Note: the PDK is modified. The flow below ran on ASAP7 with modified .lib files, in which the cells' delays, pin capacitances and power were randomly rescaled. The results are therefore not those of the original ASAP7. The other PDK files (.lef, .gds, wire RC) are unchanged.

$ cat src/rtl/srambank_ctrl_64x4x80_if.sv
// Request/response bus of the SRAM bank controller.
// Handshake: a beat transfers at posedge clk when valid & ready are both 1; the sender holds its payload stable until then.
interface srambank_ctrl_64x4x80_if;
   logic        req_valid;
   logic        req_ready;
   logic        req_write;
   logic [7:0]  req_addr;
   logic [79:0] req_wdata;
   logic        rsp_valid;
   logic        rsp_ready;
   logic [79:0] rsp_data;

   modport master (
      output req_valid, req_write, req_addr, req_wdata, rsp_ready,
      input  req_ready, rsp_valid, rsp_data
   );

   modport slave (
      input  req_valid, req_write, req_addr, req_wdata, rsp_ready,
      output req_ready, rsp_valid, rsp_data
   );
endinterface

$ cat src/rtl/srambank_ctrl_64x4x80.sv
// SRAM bank controller: drives the bank straight from the request and returns read data
// through a 4-entry response FIFO, with saturating write/read counters.
module srambank_ctrl_64x4x80 (
   input  logic                          clk,
   input  logic                          reset,
   srambank_ctrl_64x4x80_if.slave        bus,
   output logic [7:0]                    ADDRESS,
   output logic [79:0]                   wd,
   output logic                          banksel,
   output logic                          read,
   output logic                          write,
   input  logic [79:0]                   dataout,
   output logic [15:0]                   wr_count,
   output logic [15:0]                   rd_count
);

   logic        accept;
   logic        push;
   logic        pop;
   logic        inflight;
   logic [2:0]  count;
   logic [3:0]  occupancy;
   logic [1:0]  wr_ptr;
   logic [1:0]  rd_ptr;
   logic [79:0] fifo_mem [4];

   // Reserving a slot for the in-flight read guarantees the push never finds the FIFO full.
   assign occupancy     = {1'b0, count} + {3'b000, inflight};
   assign bus.req_ready = ~reset & (occupancy < 4'd4);
   assign accept        = bus.req_valid & bus.req_ready;

   assign ADDRESS = bus.req_addr;
   assign wd      = bus.req_wdata;
   assign banksel = accept;
   assign write   = accept & bus.req_write;
   assign read    = accept & ~bus.req_write;

   assign push          = inflight;
   assign pop           = bus.rsp_valid & bus.rsp_ready;
   assign bus.rsp_valid = (count != 3'd0);
   assign bus.rsp_data  = fifo_mem[rd_ptr];

   always_ff @(posedge clk or posedge reset) begin
      if (reset) begin
         inflight <= 1'b0;
         count    <= 3'd0;
         wr_ptr   <= 2'd0;
         rd_ptr   <= 2'd0;
      end else begin
         inflight <= read;
         if (push) wr_ptr <= wr_ptr + 2'd1;
         if (pop)  rd_ptr <= rd_ptr + 2'd1;
         case ({push, pop})
            2'b10:   count <= count + 3'd1;
            2'b01:   count <= count - 3'd1;
            default: count <= count;
         endcase
      end
   end

   // Bank output is registered, so it is valid exactly one cycle after the read accept.
   always_ff @(posedge clk) begin
      if (push) fifo_mem[wr_ptr] <= dataout;
   end

   always_ff @(posedge clk or posedge reset) begin
      if (reset) begin
         wr_count <= 16'd0;
         rd_count <= 16'd0;
      end else begin
         if (write && (wr_count != 16'hFFFF)) wr_count <= wr_count + 16'd1;
         if (read && (rd_count != 16'hFFFF))  rd_count <= rd_count + 16'd1;
      end
   end

endmodule

$ cat src/flat_wrapper.sv
// flat-port wrapper written by rule: the top's interface ports become plain ports
module srambank_ctrl_64x4x80_flat 
  (clk, reset, ADDRESS, wd, banksel, read, write, dataout, wr_count, rd_count, bus_req_valid, bus_req_write, bus_req_addr, bus_req_wdata, bus_rsp_ready, bus_req_ready, bus_rsp_valid, bus_rsp_data);
  srambank_ctrl_64x4x80_if bus_i ();
  input  logic clk;
  input  logic reset;
  output logic [7:0] ADDRESS;
  output logic [79:0] wd;
  output logic banksel;
  output logic read;
  output logic write;
  input  logic [79:0] dataout;
  output logic [15:0] wr_count;
  output logic [15:0] rd_count;
  input wire logic [$bits(bus_i.req_valid)-1:0] bus_req_valid;
  input wire logic [$bits(bus_i.req_write)-1:0] bus_req_write;
  input wire logic [$bits(bus_i.req_addr)-1:0] bus_req_addr;
  input wire logic [$bits(bus_i.req_wdata)-1:0] bus_req_wdata;
  input wire logic [$bits(bus_i.rsp_ready)-1:0] bus_rsp_ready;
  output wire logic [$bits(bus_i.req_ready)-1:0] bus_req_ready;
  output wire logic [$bits(bus_i.rsp_valid)-1:0] bus_rsp_valid;
  output wire logic [$bits(bus_i.rsp_data)-1:0] bus_rsp_data;
  assign bus_i.req_valid = bus_req_valid;
  assign bus_i.req_write = bus_req_write;
  assign bus_i.req_addr = bus_req_addr;
  assign bus_i.req_wdata = bus_req_wdata;
  assign bus_i.rsp_ready = bus_rsp_ready;
  assign bus_req_ready = bus_i.req_ready;
  assign bus_rsp_valid = bus_i.rsp_valid;
  assign bus_rsp_data = bus_i.rsp_data;
  srambank_ctrl_64x4x80 u_core (.clk(clk), .reset(reset), .bus(bus_i), .ADDRESS(ADDRESS), .wd(wd), .banksel(banksel), .read(read), .write(write), .dataout(dataout), .wr_count(wr_count), .rd_count(rd_count));
endmodule
$ cat config.mk
export PLATFORM = asap7
export DESIGN_NAME = srambank_ctrl_64x4x80_flat
export DESIGN_NICKNAME = d
export VERILOG_FILES = /design/src/rtl/srambank_ctrl_64x4x80_if.sv /design/src/rtl/srambank_ctrl_64x4x80.sv /design/src/flat_wrapper.sv
export SDC_FILE = /design/constraint.sdc
export NUM_CORES = 1
export LEC_CHECK = 0
export BC_NLDM_LIB_FILES = /design/modified/asap7sc7p5t_AO_RVT_FF_nldm_211120.lib /design/modified/asap7sc7p5t_INVBUF_RVT_FF_nldm_220122.lib /design/modified/asap7sc7p5t_OA_RVT_FF_nldm_211120.lib /design/modified/asap7sc7p5t_SIMPLE_RVT_FF_nldm_211120.lib /design/modified/asap7sc7p5t_SEQ_RVT_FF_nldm_220123.lib
export BUFFER_PORTS_ARGS = -buffer_cell BUFx2_ASAP7_75t_R
export CAP_MARGIN = 20
export CORE_MARGIN = 2.5
export CORE_UTILIZATION = 55
export CORNER = BC
export DETAILED_ROUTE_END_ITERATION = 7
export PLACE_DENSITY = 0.9
export SKIP_LAST_GASP = 1
export SYNTH_ARGS = -nofsm -noshare
export SYNTH_HDL_FRONTEND = slang
export SYNTH_SLANG_ARGS = --single-unit
export TNS_END_PERCENT = 1
$ cat constraint.sdc
# times in ps, capacitances in fF
create_clock -name clk -period 960 [get_ports clk]
set_clock_uncertainty 20 [all_clocks]
set_input_delay 192 -clock clk [delete_from_list [all_inputs] [get_ports clk]]
set_output_delay 192 -clock clk [all_outputs]
set_load 3 [all_outputs]
$ cat asap7_excerpts/config.mk
# From asap7/config.mk (excerpt)
# A value set with ?= is a default, which the design's own settings replace.
export DONT_USE_CELLS          = *x1p*_ASAP7* *xp*_ASAP7*
export DONT_USE_CELLS          += SDF* ICG*
export PLACE_DENSITY ?= 0.60
export MIN_ROUTING_LAYER       ?= M2
export MIN_CLK_ROUTING_LAYER   ?= M4
export MAX_ROUTING_LAYER       ?= M7
$ cat asap7_excerpts/tech.lef
# From asap7/lef/asap7_tech_1x_201209.lef (excerpt)
LAYER M2
  TYPE ROUTING ;
  DIRECTION HORIZONTAL ;
  WIDTH 0.018 ;
  PITCH 0.045 0.036 ;
END M2
LAYER M3
  TYPE ROUTING ;
  DIRECTION VERTICAL ;
  PITCH 0.036 ;
  WIDTH 0.018 ;
END M3
LAYER M4
  TYPE ROUTING ;
  DIRECTION HORIZONTAL ;
  PITCH 0.048 ;
  WIDTH 0.024 ;
END M4
LAYER M5
  TYPE ROUTING ;
  DIRECTION VERTICAL ;
  PITCH 0.048 ;
  WIDTH 0.024 ;
END M5
LAYER M6
  TYPE ROUTING ;
  DIRECTION HORIZONTAL ;
  PITCH 0.064 ;
  WIDTH 0.032 ;
END M6
LAYER M7
  TYPE ROUTING ;
  DIRECTION VERTICAL ;
  PITCH 0.064 ;
  WIDTH 0.032 ;
  TYPE ROUTING ;
  DIRECTION VERTICAL ;
END M7
# From asap7/lef/asap7sc7p5t_28_R_1x_220121a.lef (excerpt)
SITE asap7sc7p5t
  CLASS CORE ;
  SIZE 0.054 BY 0.270 ;
END asap7sc7p5t
$ cat asap7_excerpts/setRC.tcl
# From asap7/setRC.tcl (excerpt)
# kohm/um and fF/um, for estimates until the routed wires are extracted.
set_layer_rc -layer M2 -resistance 4.62311E-02 -capacitance 1.84542E-01
set_layer_rc -layer M3 -resistance 3.63251E-02 -capacitance 1.53955E-01
set_layer_rc -layer M4 -resistance 2.03083E-02 -capacitance 1.89434E-01
set_layer_rc -layer M5 -resistance 1.93005E-02 -capacitance 1.71593E-01
set_layer_rc -layer M6 -resistance 1.18619E-02 -capacitance 1.76146E-01
set_layer_rc -layer M7 -resistance 1.25311E-02 -capacitance 1.47030E-01
set_wire_rc -signal -resistance 3.23151E-02 -capacitance 1.73323E-01
set_wire_rc -clock -resistance 5.13971E-02 -capacitance 1.44549E-01
$ cat asap7_excerpts/modified/cells.lib
/* Modified .lib (not the original ASAP7 values) */
/* Excerpt of the modified library that the flow read. It holds, for a selection of cell families,
   the type with the most instances after synthesis of run 1. It also covers part of the worst setup
   path after synthesis of run 1. Some of that path's arcs have their delay table, with only the
   index points near the path's slews and loads. The other tables are samples, cut to their first
   index points. Units and nominal conditions, the same in each file, are given once. Everything
   else is left out. */
/* /design/modified/asap7sc7p5t_AO_RVT_FF_nldm_211120.lib (modified) */
library (asap7sc7p5t_AO_RVT_FF_nldm_211120) {
  delay_model : table_lookup;
  capacitive_load_unit (1,ff);
  leakage_power_unit : "1pW";
  time_unit : "1ps";
  voltage_unit : "1V";
  nom_voltage : 0.77;
  lu_table_template (delay_template_7x7_x1) {
    variable_1 : input_net_transition;
    variable_2 : total_output_net_capacitance;
  }
  power_lut_template (power_template_7x7_x1) {
    variable_1 : input_transition_time;
    variable_2 : total_output_net_capacitance;
  }
  cell (AO21x1_ASAP7_75t_R) {
    area : 0.08748;
    leakage_power () {
      value : 45.1083;
    }
    pin (Y) {
      direction : output;
      function : "(A1 * A2) + (B)";
      timing () {
        related_pin : "A1";
        timing_sense : positive_unate;
        timing_type : combinational;
        cell_rise (delay_template_7x7_x1) {
          index_1 ("5, 10, 20");
          index_2 ("0.72, 1.44, 2.88");
          values ( \
            "15.751, 18.6568, 23.8614", \
            "16.8726, 19.783, 24.9807", \
            "18.7295, 21.6932, 26.9462" \
          );
        }
      }
      internal_power () {
        related_pin : "B";
        when : "(!A1 * !A2)";
        rise_power (power_template_7x7_x1) {
          index_1 ("5, 10");
          index_2 ("0.72, 1.44");
          values ( \
            "0.109615, 0.114772", \
            "0.104352, 0.108596" \
          );
        }
      }
    }
    pin (A1) {
      direction : input;
      capacitance : 0.632408;
    }
    pin (A2) {
      direction : input;
      capacitance : 0.646856;
    }
    pin (B) {
      direction : input;
      capacitance : 0.647152;
    }
  }
}
/* /design/modified/asap7sc7p5t_INVBUF_RVT_FF_nldm_220122.lib (modified) */
library (asap7sc7p5t_INVBUF_RVT_FF_nldm_211120) {
  lu_table_template (delay_template_7x7_x1) {
    variable_1 : input_net_transition;
    variable_2 : total_output_net_capacitance;
  }
  cell (BUFx2_ASAP7_75t_R) {
    area : 0.0729;
    leakage_power () {
      value : 46.9684;
    }
    pin (Y) {
      direction : output;
      function : "A";
      timing () {
        related_pin : "A";
        timing_sense : positive_unate;
        timing_type : combinational;
        cell_rise (delay_template_7x7_x1) {
          index_1 ("5, 10, 20");
          index_2 ("1.44, 2.88, 5.76");
          values ( \
            "15.1429, 17.872, 22.7113", \
            "16.9625, 19.6846, 24.5269", \
            "20.1871, 22.8922, 27.7222" \
          );
        }
      }
    }
    pin (A) {
      direction : input;
      capacitance : 0.657828;
    }
  }
  cell (INVx1_ASAP7_75t_R) {
    area : 0.04374;
    leakage_power () {
      value : 25.7668;
    }
    pin (Y) {
      direction : output;
      function : "!A";
    }
    pin (A) {
      direction : input;
      capacitance : 0.875156;
    }
  }
  cell (INVx2_ASAP7_75t_R) {
    area : 0.05832;
    pin (Y) {
      direction : output;
      function : "!A";
      timing () {
        related_pin : "A";
        timing_sense : negative_unate;
        timing_type : combinational;
        cell_rise (delay_template_7x7_x1) {
          index_1 ("5, 10");
          index_2 ("11.52, 23.04, 46.08, 92.16");
          values ( \
            "29.6149, 54.2379, 103.213, 201.356", \
            "32.3415, 56.8981, 105.899, 203.94" \
          );
        }
      }
    }
    pin (A) {
      direction : input;
      capacitance : 1.69018;
    }
  }
  cell (INVx6_ASAP7_75t_R) {
    area : 0.11664;
    pin (Y) {
      direction : output;
      function : "!A";
      timing () {
        related_pin : "A";
        timing_sense : negative_unate;
        timing_type : combinational;
        cell_rise (delay_template_7x7_x1) {
          index_1 ("20, 40");
          index_2 ("5.76, 11.52");
          values ( \
            "15.527, 21.4111", \
            "20.556, 28.4189" \
          );
        }
      }
    }
    pin (A) {
      direction : input;
      capacitance : 4.94916;
    }
  }
}
/* /design/modified/asap7sc7p5t_OA_RVT_FF_nldm_211120.lib (modified) */
library (asap7sc7p5t_OA_RVT_FF_nldm_211120) {
  lu_table_template (delay_template_7x7_x1) {
    variable_1 : input_net_transition;
    variable_2 : total_output_net_capacitance;
  }
  cell (OA211x2_ASAP7_75t_R) {
    area : 0.11664;
    leakage_power () {
      value : 85.6986;
    }
    pin (Y) {
      direction : output;
      function : "(A1 * B * C) + (A2 * B * C)";
      timing () {
        related_pin : "A1";
        timing_sense : positive_unate;
        timing_type : combinational;
        cell_rise (delay_template_7x7_x1) {
          index_1 ("5, 10, 20");
          index_2 ("1.44, 2.88, 5.76");
          values ( \
            "31.168, 35.812, 43.4822", \
            "33.4537, 37.9437, 45.6507", \
            "37.8545, 42.4534, 50.1315" \
          );
        }
      }
    }
    pin (A1) {
      direction : input;
      capacitance : 0.503284;
    }
    pin (A2) {
      direction : input;
      capacitance : 0.53049;
    }
    pin (B) {
      direction : input;
      capacitance : 0.406426;
    }
    pin (C) {
      direction : input;
      capacitance : 0.415953;
    }
  }
}
/* /design/modified/asap7sc7p5t_SIMPLE_RVT_FF_nldm_211120.lib (modified) */
library (asap7sc7p5t_SIMPLE_RVT_FF_nldm_250407) {
  lu_table_template (delay_template_7x7) {
    variable_1 : input_net_transition;
    variable_2 : total_output_net_capacitance;
  }
  power_lut_template (power_template_7x7) {
    variable_1 : input_transition_time;
    variable_2 : total_output_net_capacitance;
  }
  cell (AND3x1_ASAP7_75t_R) {
    area : 0.08748;
    cell_leakage_power : 34.1756;
    leakage_power () {
      value : 34.1756;
    }
    pin (Y) {
      direction : output;
      function : "(A * B * C)";
    }
    pin (A) {
      direction : input;
      capacitance : 0.836252;
    }
    pin (B) {
      direction : input;
      capacitance : 0.783932;
    }
    pin (C) {
      direction : input;
      capacitance : 0.826134;
    }
  }
  cell (AND4x2_ASAP7_75t_R) {
    area : 0.11664;
    pin (Y) {
      direction : output;
      function : "(A * B * C * D)";
      timing () {
        related_pin : "B";
        timing_sense : positive_unate;
        timing_type : combinational;
        cell_rise (delay_template_7x7) {
          index_1 ("80, 160");
          index_2 ("2.88, 5.76");
          values ( \
            "56.28, 63.7923", \
            "68.0711, 75.7392" \
          );
        }
      }
    }
    pin (A) {
      direction : input;
      capacitance : 0.840765;
    }
    pin (B) {
      direction : input;
      capacitance : 0.785462;
    }
    pin (C) {
      direction : input;
      capacitance : 0.78255;
    }
    pin (D) {
      direction : input;
      capacitance : 0.805245;
    }
  }
  cell (NAND2x1_ASAP7_75t_R) {
    area : 0.08748;
    cell_leakage_power : 37.2416;
    leakage_power () {
      value : 37.2416;
    }
    pin (Y) {
      direction : output;
      function : "(!A) + (!B)";
    }
    pin (A) {
      direction : input;
      capacitance : 1.28399;
    }
    pin (B) {
      direction : input;
      capacitance : 1.28585;
    }
  }
  cell (NAND2x2_ASAP7_75t_R) {
    area : 0.1458;
    pin (Y) {
      direction : output;
      function : "(!A) + (!B)";
      timing () {
        related_pin : "B";
        timing_sense : negative_unate;
        timing_type : combinational;
        cell_fall (delay_template_7x7) {
          index_1 ("10, 20, 40");
          index_2 ("5.76, 11.52, 23.04");
          values ( \
            "14.9275, 22.7588, 38.3162", \
            "18.5989, 26.8371, 42.4321", \
            "23.3815, 33.9921, 50.6488" \
          );
        }
      }
    }
    pin (A) {
      direction : input;
      capacitance : 2.49792;
    }
    pin (B) {
      direction : input;
      capacitance : 2.64389;
    }
  }
  cell (NOR2x1_ASAP7_75t_R) {
    area : 0.08748;
    cell_leakage_power : 23.3952;
    leakage_power () {
      value : 23.3952;
    }
    pin (Y) {
      direction : output;
      function : "(!A * !B)";
      timing () {
        related_pin : "A";
        timing_sense : negative_unate;
        timing_type : combinational;
        cell_rise (delay_template_7x7) {
          index_1 ("5, 10");
          index_2 ("0.72, 1.44, 2.88");
          values ( \
            "8.78647, 11.2328, 16.0174", \
            "10.3647, 12.8891, 17.6977" \
          );
        }
      }
      internal_power () {
        related_pin : "B";
        rise_power (power_template_7x7) {
          index_1 ("5, 10, 20");
          index_2 ("0.72, 1.44");
          values ( \
            "0.54781, 0.56047", \
            "0.533735, 0.544234", \
            "0.531248, 0.536575" \
          );
        }
      }
    }
    pin (A) {
      direction : input;
      capacitance : 1.32912;
    }
    pin (B) {
      direction : input;
      capacitance : 1.34711;
    }
  }
  cell (OR4x1_ASAP7_75t_R) {
    area : 0.10206;
    cell_leakage_power : 55.9979;
    leakage_power () {
      value : 55.9979;
    }
    pin (Y) {
      direction : output;
      function : "(A) + (B) + (C) + (D)";
      timing () {
        related_pin : "A";
        timing_sense : positive_unate;
        timing_type : combinational;
        cell_rise (delay_template_7x7) {
          index_1 ("5, 10, 20");
          index_2 ("0.72, 1.44");
          values ( \
            "11.4788, 13.8488", \
            "13.1189, 15.4918", \
            "15.3797, 17.8" \
          );
        }
      }
    }
    pin (A) {
      direction : input;
      capacitance : 0.899994;
    }
    pin (B) {
      direction : input;
      capacitance : 0.840694;
    }
    pin (C) {
      direction : input;
      capacitance : 0.838898;
    }
    pin (D) {
      direction : input;
      capacitance : 0.863707;
    }
  }
  cell (TIEHIx1_ASAP7_75t_R) {
    area : 0.04374;
    cell_leakage_power : 0.908088;
    leakage_power () {
      value : 0.908088;
    }
    pin (H) {
      direction : output;
      function : "1";
    }
  }
  cell (XNOR2x2_ASAP7_75t_R) {
    area : 0.16038;
    cell_leakage_power : 97.25;
    leakage_power () {
      value : 97.25;
    }
    pin (Y) {
      direction : output;
      function : "(A * B) + (!A * !B)";
      timing () {
        related_pin : "A";
        timing_sense : non_unate;
        timing_type : combinational;
        cell_rise (delay_template_7x7) {
          index_1 ("5, 10, 20");
          index_2 ("1.44, 2.88");
          values ( \
            "22.3941, 24.8429", \
            "23.642, 26.0966", \
            "25.8259, 28.2774" \
          );
        }
      }
    }
    pin (A) {
      direction : input;
      capacitance : 1.26622;
    }
    pin (B) {
      direction : input;
      capacitance : 1.18678;
    }
  }
}
/* /design/modified/asap7sc7p5t_SEQ_RVT_FF_nldm_220123.lib (modified) */
library (asap7sc7p5t_SEQ_RVT_FF_nldm_220123) {
  lu_table_template (delay_template_7x7) {
    variable_1 : input_net_transition;
    variable_2 : total_output_net_capacitance;
  }
  power_lut_template (passive_power_template_7x1) {
    variable_1 : input_transition_time;
  }
  cell (DFFHQNx1_ASAP7_75t_R) {
    area : 0.2916;
    leakage_power () {
      value : 141.656;
    }
    pin (QN) {
      direction : output;
      function : "IQN";
      timing () {
        related_pin : "CLK";
        timing_sense : non_unate;
        timing_type : rising_edge;
        cell_rise (delay_template_7x7) {
          index_1 ("5, 10, 20");
          index_2 ("0.72, 1.44");
          values ( \
            "38.8181, 42.6491", \
            "40.627, 44.4122", \
            "43.5755, 47.4087" \
          );
        }
      }
    }
    pin (CLK) {
      direction : input;
      capacitance : 0.480249;
      internal_power () {
        when : "(!D * !QN)";
        fall_power (passive_power_template_7x1) {
          index_1 ("5, 10");
          values ( \
            "0.598549, 0.593718" \
          );
        }
      }
    }
    pin (D) {
      direction : input;
      capacitance : 0.571642;
    }
    ff (IQN,IQNN) {
      clocked_on : "CLK";
      next_state : "!D";
    }
  }
}
# results with the modified .lib
# ---- Yosys cells after proc, flatten, opt, wreduce, memory -nomap -nowiden
# Memory sizes are Yosys's and may differ from the RTL's.
# Index checks and enable logic that the tools add are counted.
# W data, S select, Z words.
dict set report op_classes {
  n_eq_ne 4
  order_cmp 1
  n_mux 3
  addsub 7
  bitwise 7
  n_reduce_logical 4
}
# operator count
set op_table {}
lappend op_table {{$add A16 B1 Y16 const B} 2}
lappend op_table {{$ne A16 B16 Y1 const B} 2}
lappend op_table {{$pmux W3 S2} 1}
lappend op_table {{$and A1 B1 Y1} 5}
lappend op_table {{$add A2 B1 Y2 const B} 2}
lappend op_table {{$add A3 B1 Y4} 1}
lappend op_table {{$lt A4 B3 Y1 const B} 1}
lappend op_table {{$add A3 B1 Y3 const B} 1}
lappend op_table {{$reduce_bool A3 Y1} 1}
lappend op_table {{$sub A3 B1 Y3 const B} 1}
lappend op_table {{$eq A2 B1 Y1 const B} 1}
lappend op_table {{$eq A2 B2 Y1 const B} 1}
lappend op_table {{$logic_and A1 B1 Y1} 2}
lappend op_table {{$mux W1} 2}
lappend op_table {{$not A1 Y1} 2}
lappend op_table {{$reduce_bool A2 Y1} 1}
dict set report totals {
  word_cells 33
  memories 1
  reg_bits 40
  ram_bits 320
  in_bits 173
}
# memory depth word_bits read_ports rd_ports_with_merged_regs wr line_no
set mem_list {}
lappend mem_list {u_core.fifo_mem 4 80 1 0 1 srambank_ctrl_64x4x80.sv:25} ;# logic [79:0] fifo_mem [4];

# ---- Depth between registers and ports, before layout
# Gate-level depths: netlist of run 1.
dict set report logic_depth {
  word_depth 6
  ltp_mapped 8
  mapped_depth_nobuf 7
}

# ---- Least setup slack after synthesis of run 1
# OpenSTA, ideal clock, no wires.
dict set report synth_timing {
  kind {input to output}
  start {in reset}
  end {out read}
  path_slack_ps 367.1
  cell_stages 4
  t_required_ps 748.0
  arrival_time_ps 380.9
  path_cell_list {INVx2 AND4x2 NAND2x2 INVx6}
}
dict set report synth_via {
  elab_chain_cells 4
}
# item line_no
set synth_rtl {}
lappend synth_rtl {{from (decl)} flat_wrapper.sv:6} ;# input logic reset;
lappend synth_rtl {{$not A1 Y1} srambank_ctrl_64x4x80.sv:29} ;# assign bus.req_ready = ~reset & (occupancy < 4'd4);
lappend synth_rtl {{$and A1 B1 Y1} srambank_ctrl_64x4x80.sv:29}
lappend synth_rtl {{$and A1 B1 Y1} srambank_ctrl_64x4x80.sv:30} ;# assign accept = bus.req_valid & bus.req_ready;
lappend synth_rtl {{net banksel} flat_wrapper.sv:9} ;# output logic banksel;
lappend synth_rtl {{$and A1 B1 Y1} srambank_ctrl_64x4x80.sv:36} ;# assign read = accept & ~bus.req_write;
lappend synth_rtl {{to (decl)} flat_wrapper.sv:10} ;# output logic read;
# The timed path passes the listed nets, and every way through them passes these cells.

# ---- Worst setup path in the final report of run 1
dict set report layout_timing {
  start {reg u_core.rd_ptr[0]}
  end {out bus_rsp_data[44]}
}
dict set report layout_via {
  elab_chain_cells 1
}
# item line_no
set layout_rtl {}
lappend layout_rtl {{from (decl)} srambank_ctrl_64x4x80.sv:24} ;# logic [1:0] rd_ptr;
lappend layout_rtl {{from (signal assigned)} srambank_ctrl_64x4x80.sv:52} ;# if (pop) rd_ptr <= rd_ptr + 2'd1;
lappend layout_rtl {{$mem_v2 Z4 W80} --}
lappend layout_rtl {{to (decl)} flat_wrapper.sv:22} ;# output wire logic [$bits(bus_i.rsp_data)-1:0] bus_rsp_data;
# No other way between the ends.

# ---- Use of the excerpt's cells after synthesis of run 1
# cell_type count total_area_um2
set synth_cells_by_type {}
lappend synth_cells_by_type {AO21x1 481 42.078}
lappend synth_cells_by_type {NOR2x1 407 35.604}
lappend synth_cells_by_type {DFFHQNx1 320 93.312}
lappend synth_cells_by_type {BUFx2 214 15.601}
lappend synth_cells_by_type {INVx1 201 8.792}
lappend synth_cells_by_type {NAND2x1 84 7.348}
lappend synth_cells_by_type {OA211x2 81 9.448}
lappend synth_cells_by_type {XNOR2x2 25 4.010}
lappend synth_cells_by_type {AND3x1 14 1.225}
lappend synth_cells_by_type {OR4x1 13 1.327}
lappend synth_cells_by_type {NAND2x2 1 0.146}
lappend synth_cells_by_type {AND4x2 1 0.117}
lappend synth_cells_by_type {INVx6 1 0.117}
lappend synth_cells_by_type {INVx2 1 0.058}
lappend synth_cells_by_type {TIEHIx1 1 0.044}
lappend synth_cells_by_type {{types not in the excerpt (18)} 91 20.893}
lappend synth_cells_by_type {total 1936 240.118}

# ---- Worst setup path after synthesis of run 1, arc by arc
# OpenSTA, ideal clock, no wires.
dict set report synth_path_start {
  kind {input to output}
  port_arrival_ps 192.0
}
# cell_type arc edge_in_out in_slew_ps fanout output_load_fF arc_delay_ps
set synth_path_arcs {}
lappend synth_path_arcs {INVx2 {A -> Y} {fall -> rise} 0.0 42 31.12 68.7}
lappend synth_path_arcs {AND4x2 {B -> Y} {rise -> rise} 151.9 2 5.64 74.2}
lappend synth_path_arcs {NAND2x2 {B -> Y} {rise -> fall} 37.3 3 6.55 24.1}
lappend synth_path_arcs {INVx6 {A -> Y} {fall -> rise} 32.3 8 8.30 21.8}
dict set report synth_capture {
  arrival_time_ps 380.9
  t_required_ps 748.0
  path_slack_ps 367.1
}

# results with the modified .lib
==> results of run 1 <==
-- flip-flops by register name, summed over array words and instances, names as in the netlist --
signal           flops
u_core.count         3
u_core.rd_count     16
u_core.fifo_mem    320
u_core.inflight      1
u_core.wr_count     16
u_core.rd_ptr        2
u_core.wr_ptr        2
-- layer usage --
layer	track usage, %	up-vias	share of wire, %
M1	-	6251	-
M2	17.3	8310	36
M7	0	-	0
M5	3.20	68	6.0
M4	3.16	302	11
M3	16.1	807	47
M6	0.467	0	0.53
-- synthesized netlist by cell type --
cell type    instances  area, µm²
OA21x2               1      0.102
OR5x1                4      0.467
AND3x1              14       1.22
BUFx6f               2      0.292
INVx2                1     0.0583
INVx1              201       8.79
NOR3x1               3      0.481
AO21x1             481       42.1
TIEHIx1              1     0.0437
BUFx2              214       15.6
XNOR2x1              2      0.350
AND4x1               3      0.306
NOR2x1             407       35.6
OR4x1               13       1.33
OAI21x1              4      0.467
DFFHQNx1           320       93.3
OA211x2             81       9.45
AND2x4               1      0.146
DFFASRHQNx1         40       15.2
AND2x2               8      0.700
NAND2x2              1      0.146
AND5x1               1      0.117
NAND3x1              1      0.160
OR2x2                3      0.262
OR3x1               10      0.875
INVx6                1      0.117
AOI21x1              4      0.467
XNOR2x2             25       4.01
AND3x2               1      0.102
XOR2x2               2      0.321
NAND2x1             84       7.35
BUFx4f               1      0.117
AND4x2               1      0.117
-- critical path: cells and delay by family (launching register included) --
kind | cells | cell delay [ps]
buf+inv | 2 | 160
compound gates | 2 | 153
flops | 1 | 115
-- where the power goes --
group | internal, W | switching (W)
combinational | 0.000589 | 0.000654
sequential | 0.000839 | 0.000268
clock | 0.000145 | 0.000192
total | 0.00157 | 0.00111
-- cells by family after synthesis --
group                     Yosys count  share of synthesized area [%]
AOI/OAI and AO/OA                 571                           21.9
and+or+nand+nor                   555                           20.6
buffers and inverters             420                           10.4
DFF                               360                           45.2
xor gates and xnor gates           29                           1.95
other                               1                         0.0182
-- per-stage QoR --
step           utilization (%)  total power (W)  std cells  hold WS, ps  setup WS, ps
6_report                  59.9          0.00269       2191         32.9           199
5_1_grt                   59.9          0.00279       2191         34.8           172
4_1_cts                   59.7          0.00269       2189         33.0           205
3_5_place_dp              57.7          0.00236       2122         32.7           304
3_3_place_gp              57.7          0.00234       2122         31.5           306
2_1_floorplan                -          0.00213       1975         28.8           367
-- how the worst max path moves through the flow --
stage / slack (ps) / depth (start not counted) / to
global placement: 306 / 4 / bus_rsp_data[9]
global route: 172 / 4 / bus_rsp_data[9]
finish: 199 / 4 / bus_rsp_data[44]
CTS: 205 / 4 / bus_rsp_data[46]
detailed placement: 304 / 4 / bus_rsp_data[46]
floorplan: 367 / 4 / read
-- area by class of cell --
type / count / area (µm²)
Tap cell: 152 / 4.43
Clock inverter: 14 / 0.685
Clock buffer: 53 / 7.92
Tie cell: 40 / 1.75
Timing Repair Buffer: 214 / 16.8
Fill cell: 2019 / 172
Multi-Input combinational cell: 1155 / 107
Inverter: 203 / 9.00
Sequential cell: 360 / 108
==> flow_metrics.py, run 1 <==
metrics = {
    "place": {
        "place_area_um2": 247,
        "place_congestion": 0.538,
        "hpwl_um": 3150,
        "port_buffers": 201,
    },
    "finish": {
        "layout_commonest_cell": "AO21x1",
        "final_area_um2": 256,
        "nets": 2184,
        "drive_gt1_share_pct": 19.7,
        "diodes": 0,
        "layout_common_cells": "AO21x1 (481), NOR2x1 (407), DFFHQNx1 (320)",
        "area_growth_pct": 6.69,
    },
    "floorplan": {
        "initial_core_util_pct": 56.1,
        "die_x_um": 25.9,
        "rows": 76,
        "io_pins": 378,
        "core_area_um2": 428,
        "die_area_um2": 670,
        "die_h_um": 25.9,
    },
    "critical_path": {
        "reg2reg_slack_ps": 482,
        "required_ps": 748,
        "slowest_delay_ps": 137,
        "crit_start": "u_core.rd_ptr[0]$_DFFE_PP0P_",
        "path_cells": "INVx3 > OA211x2 > AO21x1 > BUFx2",
        "start_kind": "flop",
        "path_class": "reg -> out",
        "timing.rr.start": "u_core.inflight$_DFF_PP0_",
        "ff2ff_path_depth": 5,
        "cp_slowest_cell": "INVx3",
        "cp-end-kind": "output pin",
        "crit_fanout": 81,
        "worstPathArrival_ps": 549,
        "worstReg2RegEnd": "u_core.fifo_mem[0][4]$_DFFE_PP_",
    },
    "detailed_routing": {
        "drt_first_iter_violations": 311,
        "firstDrtPassIters": 4,
        "wire_per_inst_um": 2.15,
        "vias": 15700,
        "m3WireLength_um": 2220,
        "drt-m2-wl_um": 1680,
        "wl_m4_um": 506,
        "drc_errors": 0,
        "vias_per_cell": 7.18,
        "wl_um": 4720,
        "antenna_left": 0,
    },
    "hold_path": {
        "min_path_type": "reg -> reg",
        "hold_depth": 1,
        "worstHoldEndpoint": "u_core.rd_count[14]$_DFFE_PP0P_",
        "hp-start": "u_core.rd_count[14]$_DFFE_PP0P_",
    },
    "timing": {
        "setup_tns_ps": 0,
        "hold_viol_final": 0,
        "min_period_ps": 761,
        "drv_slew": 0,
        "setup_viol": 0,
        "max_freq_mhz": 1310,
        "relSlewSlack_pct": 4.28,
        "rsz0062_at_grt": "false",
        "period_share_pct": 79.3,
        "worst_slew_pin_slew_ps": 306,
    },
    "yosys": {
        "synth-seq-area-share_pct": 45.2,
        "synth-seq-cells": 360,
        "yosys_warnings": 1,
        "synth_cell_types": 33,
        "syn_area_um2": 240,
        "avgSynthCellArea_um2": 0.124,
        "syn_inst": 1936,
    },
    "pwr": {
        "ir_drop_v": 0.00332,
        "power_density_mw_per_mm2": 10500,
        "cellLeakagePower_nw": 105,
    },
    "cts": {
        "cts_made_buffers": 37,
        "hold_buffers": 0,
        "clkTransAtPathRegs_ps": 14,
        "cts-root-buf": "BUFx4",
        "cts_tree": "done",
        "numClockSinks": 360,
        "postCtsSetupBuffers": 0,
        "h-tree-depth": 2,
        "ctsResizeCount": 0,
        "clock_latency_ps": 91,
        "clock_path_buffers": 3,
    },
    "global_route": {
        "grt_pass1_vias": 14600,
        "grt_pass1_wl_um": 7310,
        "track_usage_pct": 8.17,
        "gr-total-overflow": 0,
        "grt_max_degree": 108,
    },
    "job": {
        "max_cap_violations": 0,
    },
    "status": {
        "status": "complete, no violations",
    },
}
No activity file was read; power rests on OpenSTA's default activity.
==> run 2: changes to the inputs <==
==> constraint.sdc (replaced) <==
# times in ps, capacitances in fF
create_clock -name clk -period 720 [get_ports clk]
set_clock_uncertainty 20 [all_clocks]
set_input_delay 144 -clock clk [delete_from_list [all_inputs] [get_ports clk]]
set_output_delay 144 -clock clk [all_outputs]
set_load 3 [all_outputs]
# results with the modified .lib
==> run 2 against run 1 <==
Effect of this change: first-iteration DRC count is 33% lower; combinational power increased by 33%; cell area increased by 0.24%; sequential power is 32% higher; sequential cell count did not move; critical path depth is 1 higher; clock power increased by 31%; setup slack got worse by 65 ps; sequential share of layout area decreased by 0.10 points; global-route usage rose by 0.14 points; highest routed layer unchanged; via count is 0.21% lower; register-to-register slack got worse by 210 ps.
==> flow_metrics.py, run 2 (synthesized netlist as in run 1, its figures left out) <==
metrics = {
    "cts": {
        "clkTransAtPathRegs_ps": 15,
        "hold_buffers": 0,
        "cts_made_buffers": 38,
        "clock_latency_ps": 91,
        "ctsResizeCount": 0,
        "h-tree-depth": 2,
        "cts_tree": "done",
        "cts-root-buf": "BUFx4",
        "postCtsSetupBuffers": 0,
        "clock_path_buffers": 3,
        "numClockSinks": 360,
    },
    "pwr": {
        "p_total_w": 0.00356,
        "power_density_mw_per_mm2": 13900,
        "ir_drop_v": 0.00436,
        "cellLeakagePower_nw": 105,
    },
    "finish": {
        "nets": 2200,
        "layout_common_cells": "AO21x1 (481), NOR2x1 (407), DFFHQNx1 (320)",
        "top_register": "u_core.fifo_mem",
        "largest_reg_flops": 320,
        "layout_commonest_cell": "AO21x1",
        "area_growth_pct": 6.95,
        "reg_top3": "u_core.fifo_mem: 320 flops, u_core.rd_count: 16 flops, u_core.wr_count: 16 flops",
        "drive_gt1_share_pct": 20.4,
        "fillers": 2046,
        "diodes": 0,
    },
    "detailed_routing": {
        "antenna_left": 0,
        "drc_errors": 0,
        "firstDrtPassIters": 4,
        "drt_first_iter_violations": 207,
        "vias": 15700,
        "wl_um": 4740,
        "wire_per_inst_um": 2.15,
        "vias_per_cell": 7.13,
    },
    "critical_path": {
        "timing.rr.start": "u_core.inflight$_DFF_PP0_",
        "worstPathArrival_ps": 423,
        "required_ps": 556,
        "reg2reg_slack_ps": 272,
        "path_cells": "BUFx6f > NAND2x1 > OA211x2 > AO21x1 > BUFx2",
        "worstReg2RegEnd": "u_core.fifo_mem[1][75]$_DFFE_PP_",
        "path_class": "reg -> out",
        "start_kind": "flop",
        "cp_slowest_cell": "DFFASRHQNx1",
        "crit_fanout": 61,
        "slowest_delay_ps": 107,
        "cp-end-kind": "output pin",
        "ff2ff_path_depth": 5,
    },
    "global_route": {
        "m3_usage_pct": 16.3,
        "m4_usage_pct": 3.73,
        "grtUsagem2_pct": 17.5,
        "grt_max_degree": 82,
        "grt_pass1_vias": 14700,
        "gr-total-overflow": 0,
        "busiest_layer": "M2",
        "grt_pass1_wl_um": 7430,
        "track_usage_pct": 8.31,
    },
    "place": {
        "place_congestion": 0.551,
        "port_buffers": 201,
        "hpwl_um": 3250,
    },
    "timing": {
        "min_period_ps": 587,
        "setup_viol": 0,
        "period_share_pct": 81.5,
        "drv_slew": 0,
        "relSlewSlack_pct": 29.3,
        "hold_slack_ps": 32.4,
        "setup_tns_ps": 0,
        "hold_viol_final": 0,
        "worst_slew_pin_slew_ps": 226,
        "rsz0062_at_grt": "false",
        "max_freq_mhz": 1700,
    },
    "hold_path": {
        "min_path_type": "reg -> reg",
        "hold_depth": 1,
        "worstHoldEndpoint": "u_core.wr_count[15]$_DFFE_PP0P_",
        "hp-start": "u_core.wr_count[15]$_DFFE_PP0P_",
    },
    "floorplan": {
        "initial_core_util_pct": 56.1,
        "die_area_um2": 670,
        "io_pins": 378,
        "die_h_um": 25.9,
        "die_x_um": 25.9,
        "core_area_um2": 428,
        "rows": 76,
    },
    "status": {
        "status": "complete, no violations",
    },
    "job": {
        "max_cap_violations": 0,
    },
}
[run 2: cell count changes in the layout (fill, tap and decap cells not counted), moves of 2 or more]
cell / before / now
BUFx24: 2 / 0
BUFx3: 5 / 19
INVx1: 211 / 206
BUFx6f: 12 / 14
[run 2: worst max-delay path by stage]
| stage | startpoint | endpoint | slack (ps) | cells past startpoint |
|---|---|---|---|---|
| 2_1_floorplan | reset | read | 223 | 4 |
| 3_3_place_gp | u_core.rd_ptr[1]$_DFFE_PP0P_ | bus_rsp_data[52] | 252 | 6 |
| 3_5_place_dp | u_core.rd_ptr[1]$_DFFE_PP0P_ | bus_rsp_data[55] | 248 | 6 |
| 4_1_cts | u_core.rd_ptr[1]$_DFFE_PP0P_ | bus_rsp_data[55] | 146 | 6 |
| 5_1_grt | u_core.rd_ptr[1]$_DFFE_PP0P_ | bus_rsp_data[11] | 122 | 5 |
| 6_report | u_core.rd_ptr[1]$_DFFE_PP0P_ | bus_rsp_data[11] | 133 | 5 |
[run 2: area by class of cell]
type	instances	area [µm²]	share of cell area, %
Clock buffer	53	7.73	3.01
Clock inverter	11	0.598	0.233
Inverter	203	9.00	3.50
Multi-Input combinational cell	1155	107	41.7
Sequential cell	360	108	42.2
Tap cell	152	4.43	1.73
Tie cell	40	1.75	0.681
Timing Repair Buffer	229	17.7	6.91
[run 2: critical path, delay by kind of cell, from the launching register on]
family | cells | cell delay, ps
AO/OA/AOI/OAI | 2 | 60
buffers and inverters | 2 | 69
flip-flops | 1 | 107
AND/OR/NAND/NOR | 1 | 41
[run 2: through the flow]
step	std cells	setup slack (ps)	instance area, µm²	utilization, %
2_1_floorplan	1975	223	242	-
3_3_place_gp	2139	252	248	58.1
3_5_place_dp	2139	248	248	58.1
4_1_cts	2203	146	257	60.0
5_1_grt	2203	122	257	60.0
6_report	2203	133	257	60.0
[run 2: metal layers]
metal | wire [µm] | share of wire [%]
M5 | 285 | 6.0
M7 | 0 | 0
M6 | 25 | 0.53
M3 | 2180 | 46
M4 | 552 | 12
M2 | 1700 | 36
[run 2: report_power, final]
group,leakage [nW],switching [W],internal [W]
logic,49.6,0.000881,0.000768
clock network,3.74,0.000254,0.000188
registers,52.0,0.000349,0.00112
total,105,0.00148,0.00207
==> run 3: changes to the inputs <==
--- a/config.mk
+++ b/config.mk
@@ -9,10 +9,10 @@
 export BUFFER_PORTS_ARGS = -buffer_cell BUFx2_ASAP7_75t_R
 export CAP_MARGIN = 20
 export CORE_MARGIN = 2.5
-export CORE_UTILIZATION = 55
+export CORE_UTILIZATION = 51
 export CORNER = BC
 export DETAILED_ROUTE_END_ITERATION = 7
-export PLACE_DENSITY = 0.9
+export PLACE_DENSITY = 0.88
 export SKIP_LAST_GASP = 1
 export SYNTH_ARGS = -nofsm -noshare
 export SYNTH_HDL_FRONTEND = slang
==> constraint.sdc (replaced) <==
# times in ps, capacitances in fF
create_clock -name clk -period 475 [get_ports clk]
set_clock_uncertainty 20 [all_clocks]
set_input_delay 95 -clock clk [delete_from_list [all_inputs] [get_ports clk]]
set_output_delay 95 -clock clk [all_outputs]
set_load 3 [all_outputs]
# results with the modified .lib
==> run 3 against run 2 <==
Effect of this change: combinational power is 53% higher; die area is 6.3% higher; global-route usage down 0.63 points; sequential cell count did not move; hold slack lost 23 ps; critical endpoint is now bus_rsp_data[15]; largest cell class unchanged; highest routed layer unchanged.
==> flow_metrics.py, run 3 (synthesized netlist as in run 1, its figures left out) <==
metrics = {
    "status": {
        "status": "complete, no violations",
    },
    "global_route": {
        "gr-total-overflow": 0,
        "grt_max_degree": 82,
        "busiest_layer": "M2",
        "grtUsagem2_pct": 17.6,
        "grt_pass1_wl_um": 7320,
        "m4_usage_pct": 2.57,
        "m3_usage_pct": 14.6,
        "track_usage_pct": 7.68,
        "grt_pass1_vias": 14500,
    },
    "finish": {
        "top_register": "u_core.fifo_mem",
        "fillers": 2163,
        "fin_util_pct": 55.8,
        "final_area_um2": 258,
        "layout_common_cells": "AO21x1 (481), NOR2x1 (407), DFFHQNx1 (320)",
        "nets": 2198,
        "drive_gt1_share_pct": 20.1,
        "reg_top3": "u_core.fifo_mem: 320 flops, u_core.rd_count: 16 flops, u_core.wr_count: 16 flops",
        "largest_reg_flops": 320,
        "area_growth_pct": 7.33,
        "diodes": 0,
        "final_cells": 2195,
        "layout_commonest_cell": "AO21x1",
    },
    "critical_path": {
        "start_kind": "flop",
        "slowest_delay_ps": 58,
        "crit_family": "buffers and inverters",
        "cp_slowest_cell": "BUFx3",
        "path_class": "reg -> out",
        "crit_fanout": 42,
        "path_cells": "BUFx6f > BUFx3 > NAND2x1 > OA211x2 > AO21x1 > BUFx2",
        "cp-end-kind": "output pin",
        "required_ps": 360,
        "worstPathArrival_ps": 358,
        "path_buf_inv": 3,
    },
    "pwr": {
        "power_density_mw_per_mm2": 20900,
        "ir_drop_v": 0.00957,
        "cellLeakagePower_nw": 107,
    },
    "floorplan": {
        "io_pins": 378,
        "core_area_um2": 462,
        "rows": 79,
        "initial_core_util_pct": 52.0,
        "die_area_um2": 713,
        "die_h_um": 26.7,
        "die_x_um": 26.7,
    },
    "timing": {
        "min_period_ps": 473,
        "hold_viol_final": 0,
        "period_share_pct": 99.6,
        "relSlewSlack_pct": 54.6,
        "rsz0062_at_grt": "true",
        "drv_slew": 0,
        "setup_viol": 0,
        "max_freq_mhz": 2110,
        "worst_slew_pin_slew_ps": 145,
        "fin_ws_ps": 2.08,
    },
    "detailed_routing": {
        "vias_per_cell": 7.12,
        "vias": 15600,
        "wire_per_inst_um": 2.16,
        "wl_m4_um": 546,
        "m3WireLength_um": 2130,
        "drc_errors": 0,
        "drt_first_iter_violations": 359,
        "drt-m2-wl_um": 1780,
        "wl_um": 4730,
        "firstDrtPassIters": 5,
        "antenna_left": 0,
    },
    "cts": {
        "numClockSinks": 360,
        "clock_latency_ps": 85,
        "cts-root-buf": "BUFx8",
        "cts_made_buffers": 18,
        "h-tree-depth": 1,
        "clock_path_buffers": 3,
        "hold_buffers": 0,
        "cts_tree": "done",
        "clkTransAtPathRegs_ps": 18,
    },
    "place": {
        "place_ws_ps": 84.1,
        "hpwl_um": 3350,
        "post-place-cells": 2161,
        "port_buffers": 201,
        "place_congestion": 0.548,
        "place_area_um2": 250,
    },
    "job": {
        "max_cap_violations": 0,
    },
    "hold_path": {
        "min_path_type": "in -> reg",
    },
}
[run 3: metal layers]
layer | part of all wire (%) | vias up
M1 | - | 6263
M2 | 38 | 8156
M3 | 45 | 903
M4 | 12 | 245
M5 | 5.3 | 62
M6 | 0.76 | 0
M7 | 0 | -
[run 3: layout make-up]
cell class | instances | area, µm² | share of cell area [%]
multi-input combinational | 1155 | 107 | 41.6
sequential | 360 | 108 | 42.1
clock buffer | 25 | 6.33 | 2.46
timing repair inverter | 1 | 0.0583 | 0.0226
clock inverter | 7 | 0.744 | 0.289
timing repair buffer | 246 | 19.6 | 7.62
inverter | 203 | 9.03 | 3.50
tap | 158 | 4.61 | 1.79
tie | 40 | 1.75 | 0.679
[run 3: report_power, final]
| group | switching (W) | internal (W) | total, W |
|---|---|---|---|
| Combinational | 0.00136 | 0.00116 | 0.00252 |
| Clock | 0.000384 | 0.000262 | 0.000646 |
| Sequential | 0.000516 | 0.00169 | 0.00221 |
| Total | 0.00226 | 0.00312 | 0.00538 |
[run 3: worst paths after layout]
| check | start | endpoint | slack [ps] | depth (start not counted) |
|---|---|---|---|---|
| max in group asynchronous | reset | u_core.wr_ptr[0]$_DFFE_PP0P_ | 374 | 3 |
| setup reg to reg | u_core.inflight$_DFF_PP0_ | u_core.fifo_mem[3][15]$_DFFE_PP_ | 122 | 6 |
| min in group asynchronous | reset | u_core.wr_count[0]$_DFFE_PP0P_ | 31 | 3 |
| hold reg to reg | u_core.rd_count[10]$_DFFE_PP0P_ | u_core.rd_count[10]$_DFFE_PP0P_ | 33 | 1 |
| setup / recovery | u_core.rd_ptr[1]$_DFFE_PP0P_ | bus_rsp_data[15] | 2 | 6 |
| hold / removal | dataout[74] | u_core.fifo_mem[2][74]$_DFFE_PP_ | 9 | 2 |
[run 3: through the flow]
step	hold slack [ps]	power, W	TNS [ps]
CTS	5.66	0.00540	0
detailed placement	32.9	0.00477	0
global placement	30.6	0.00473	0
finish	9.07	0.00538	0
floorplan	28.8	0.00431	0
global route	5.42	0.00558	-17.1
[run 3: what timing repair did]
item | 4_1_cts | 5_1_grt
setup buffers | 0 | 1
gates resized for setup | 2 | 0
endpoints found under the hold margin | 0 | 0
endpoints found under the setup margin | 32 | 33
cloned | 0 | 1
pin swaps | 0 | 0
[run 3: worst reg2reg max path: cells and delay by family (launching register included)]
| family | cells | stage delay (ps) |
|---|---|---|
| DFF | 1 | 46 |
| and+or+nand+nor | 2 | 125 |
| AOI/OAI and AO/OA | 1 | 24 |
| buffers and inverters | 3 | 130 |
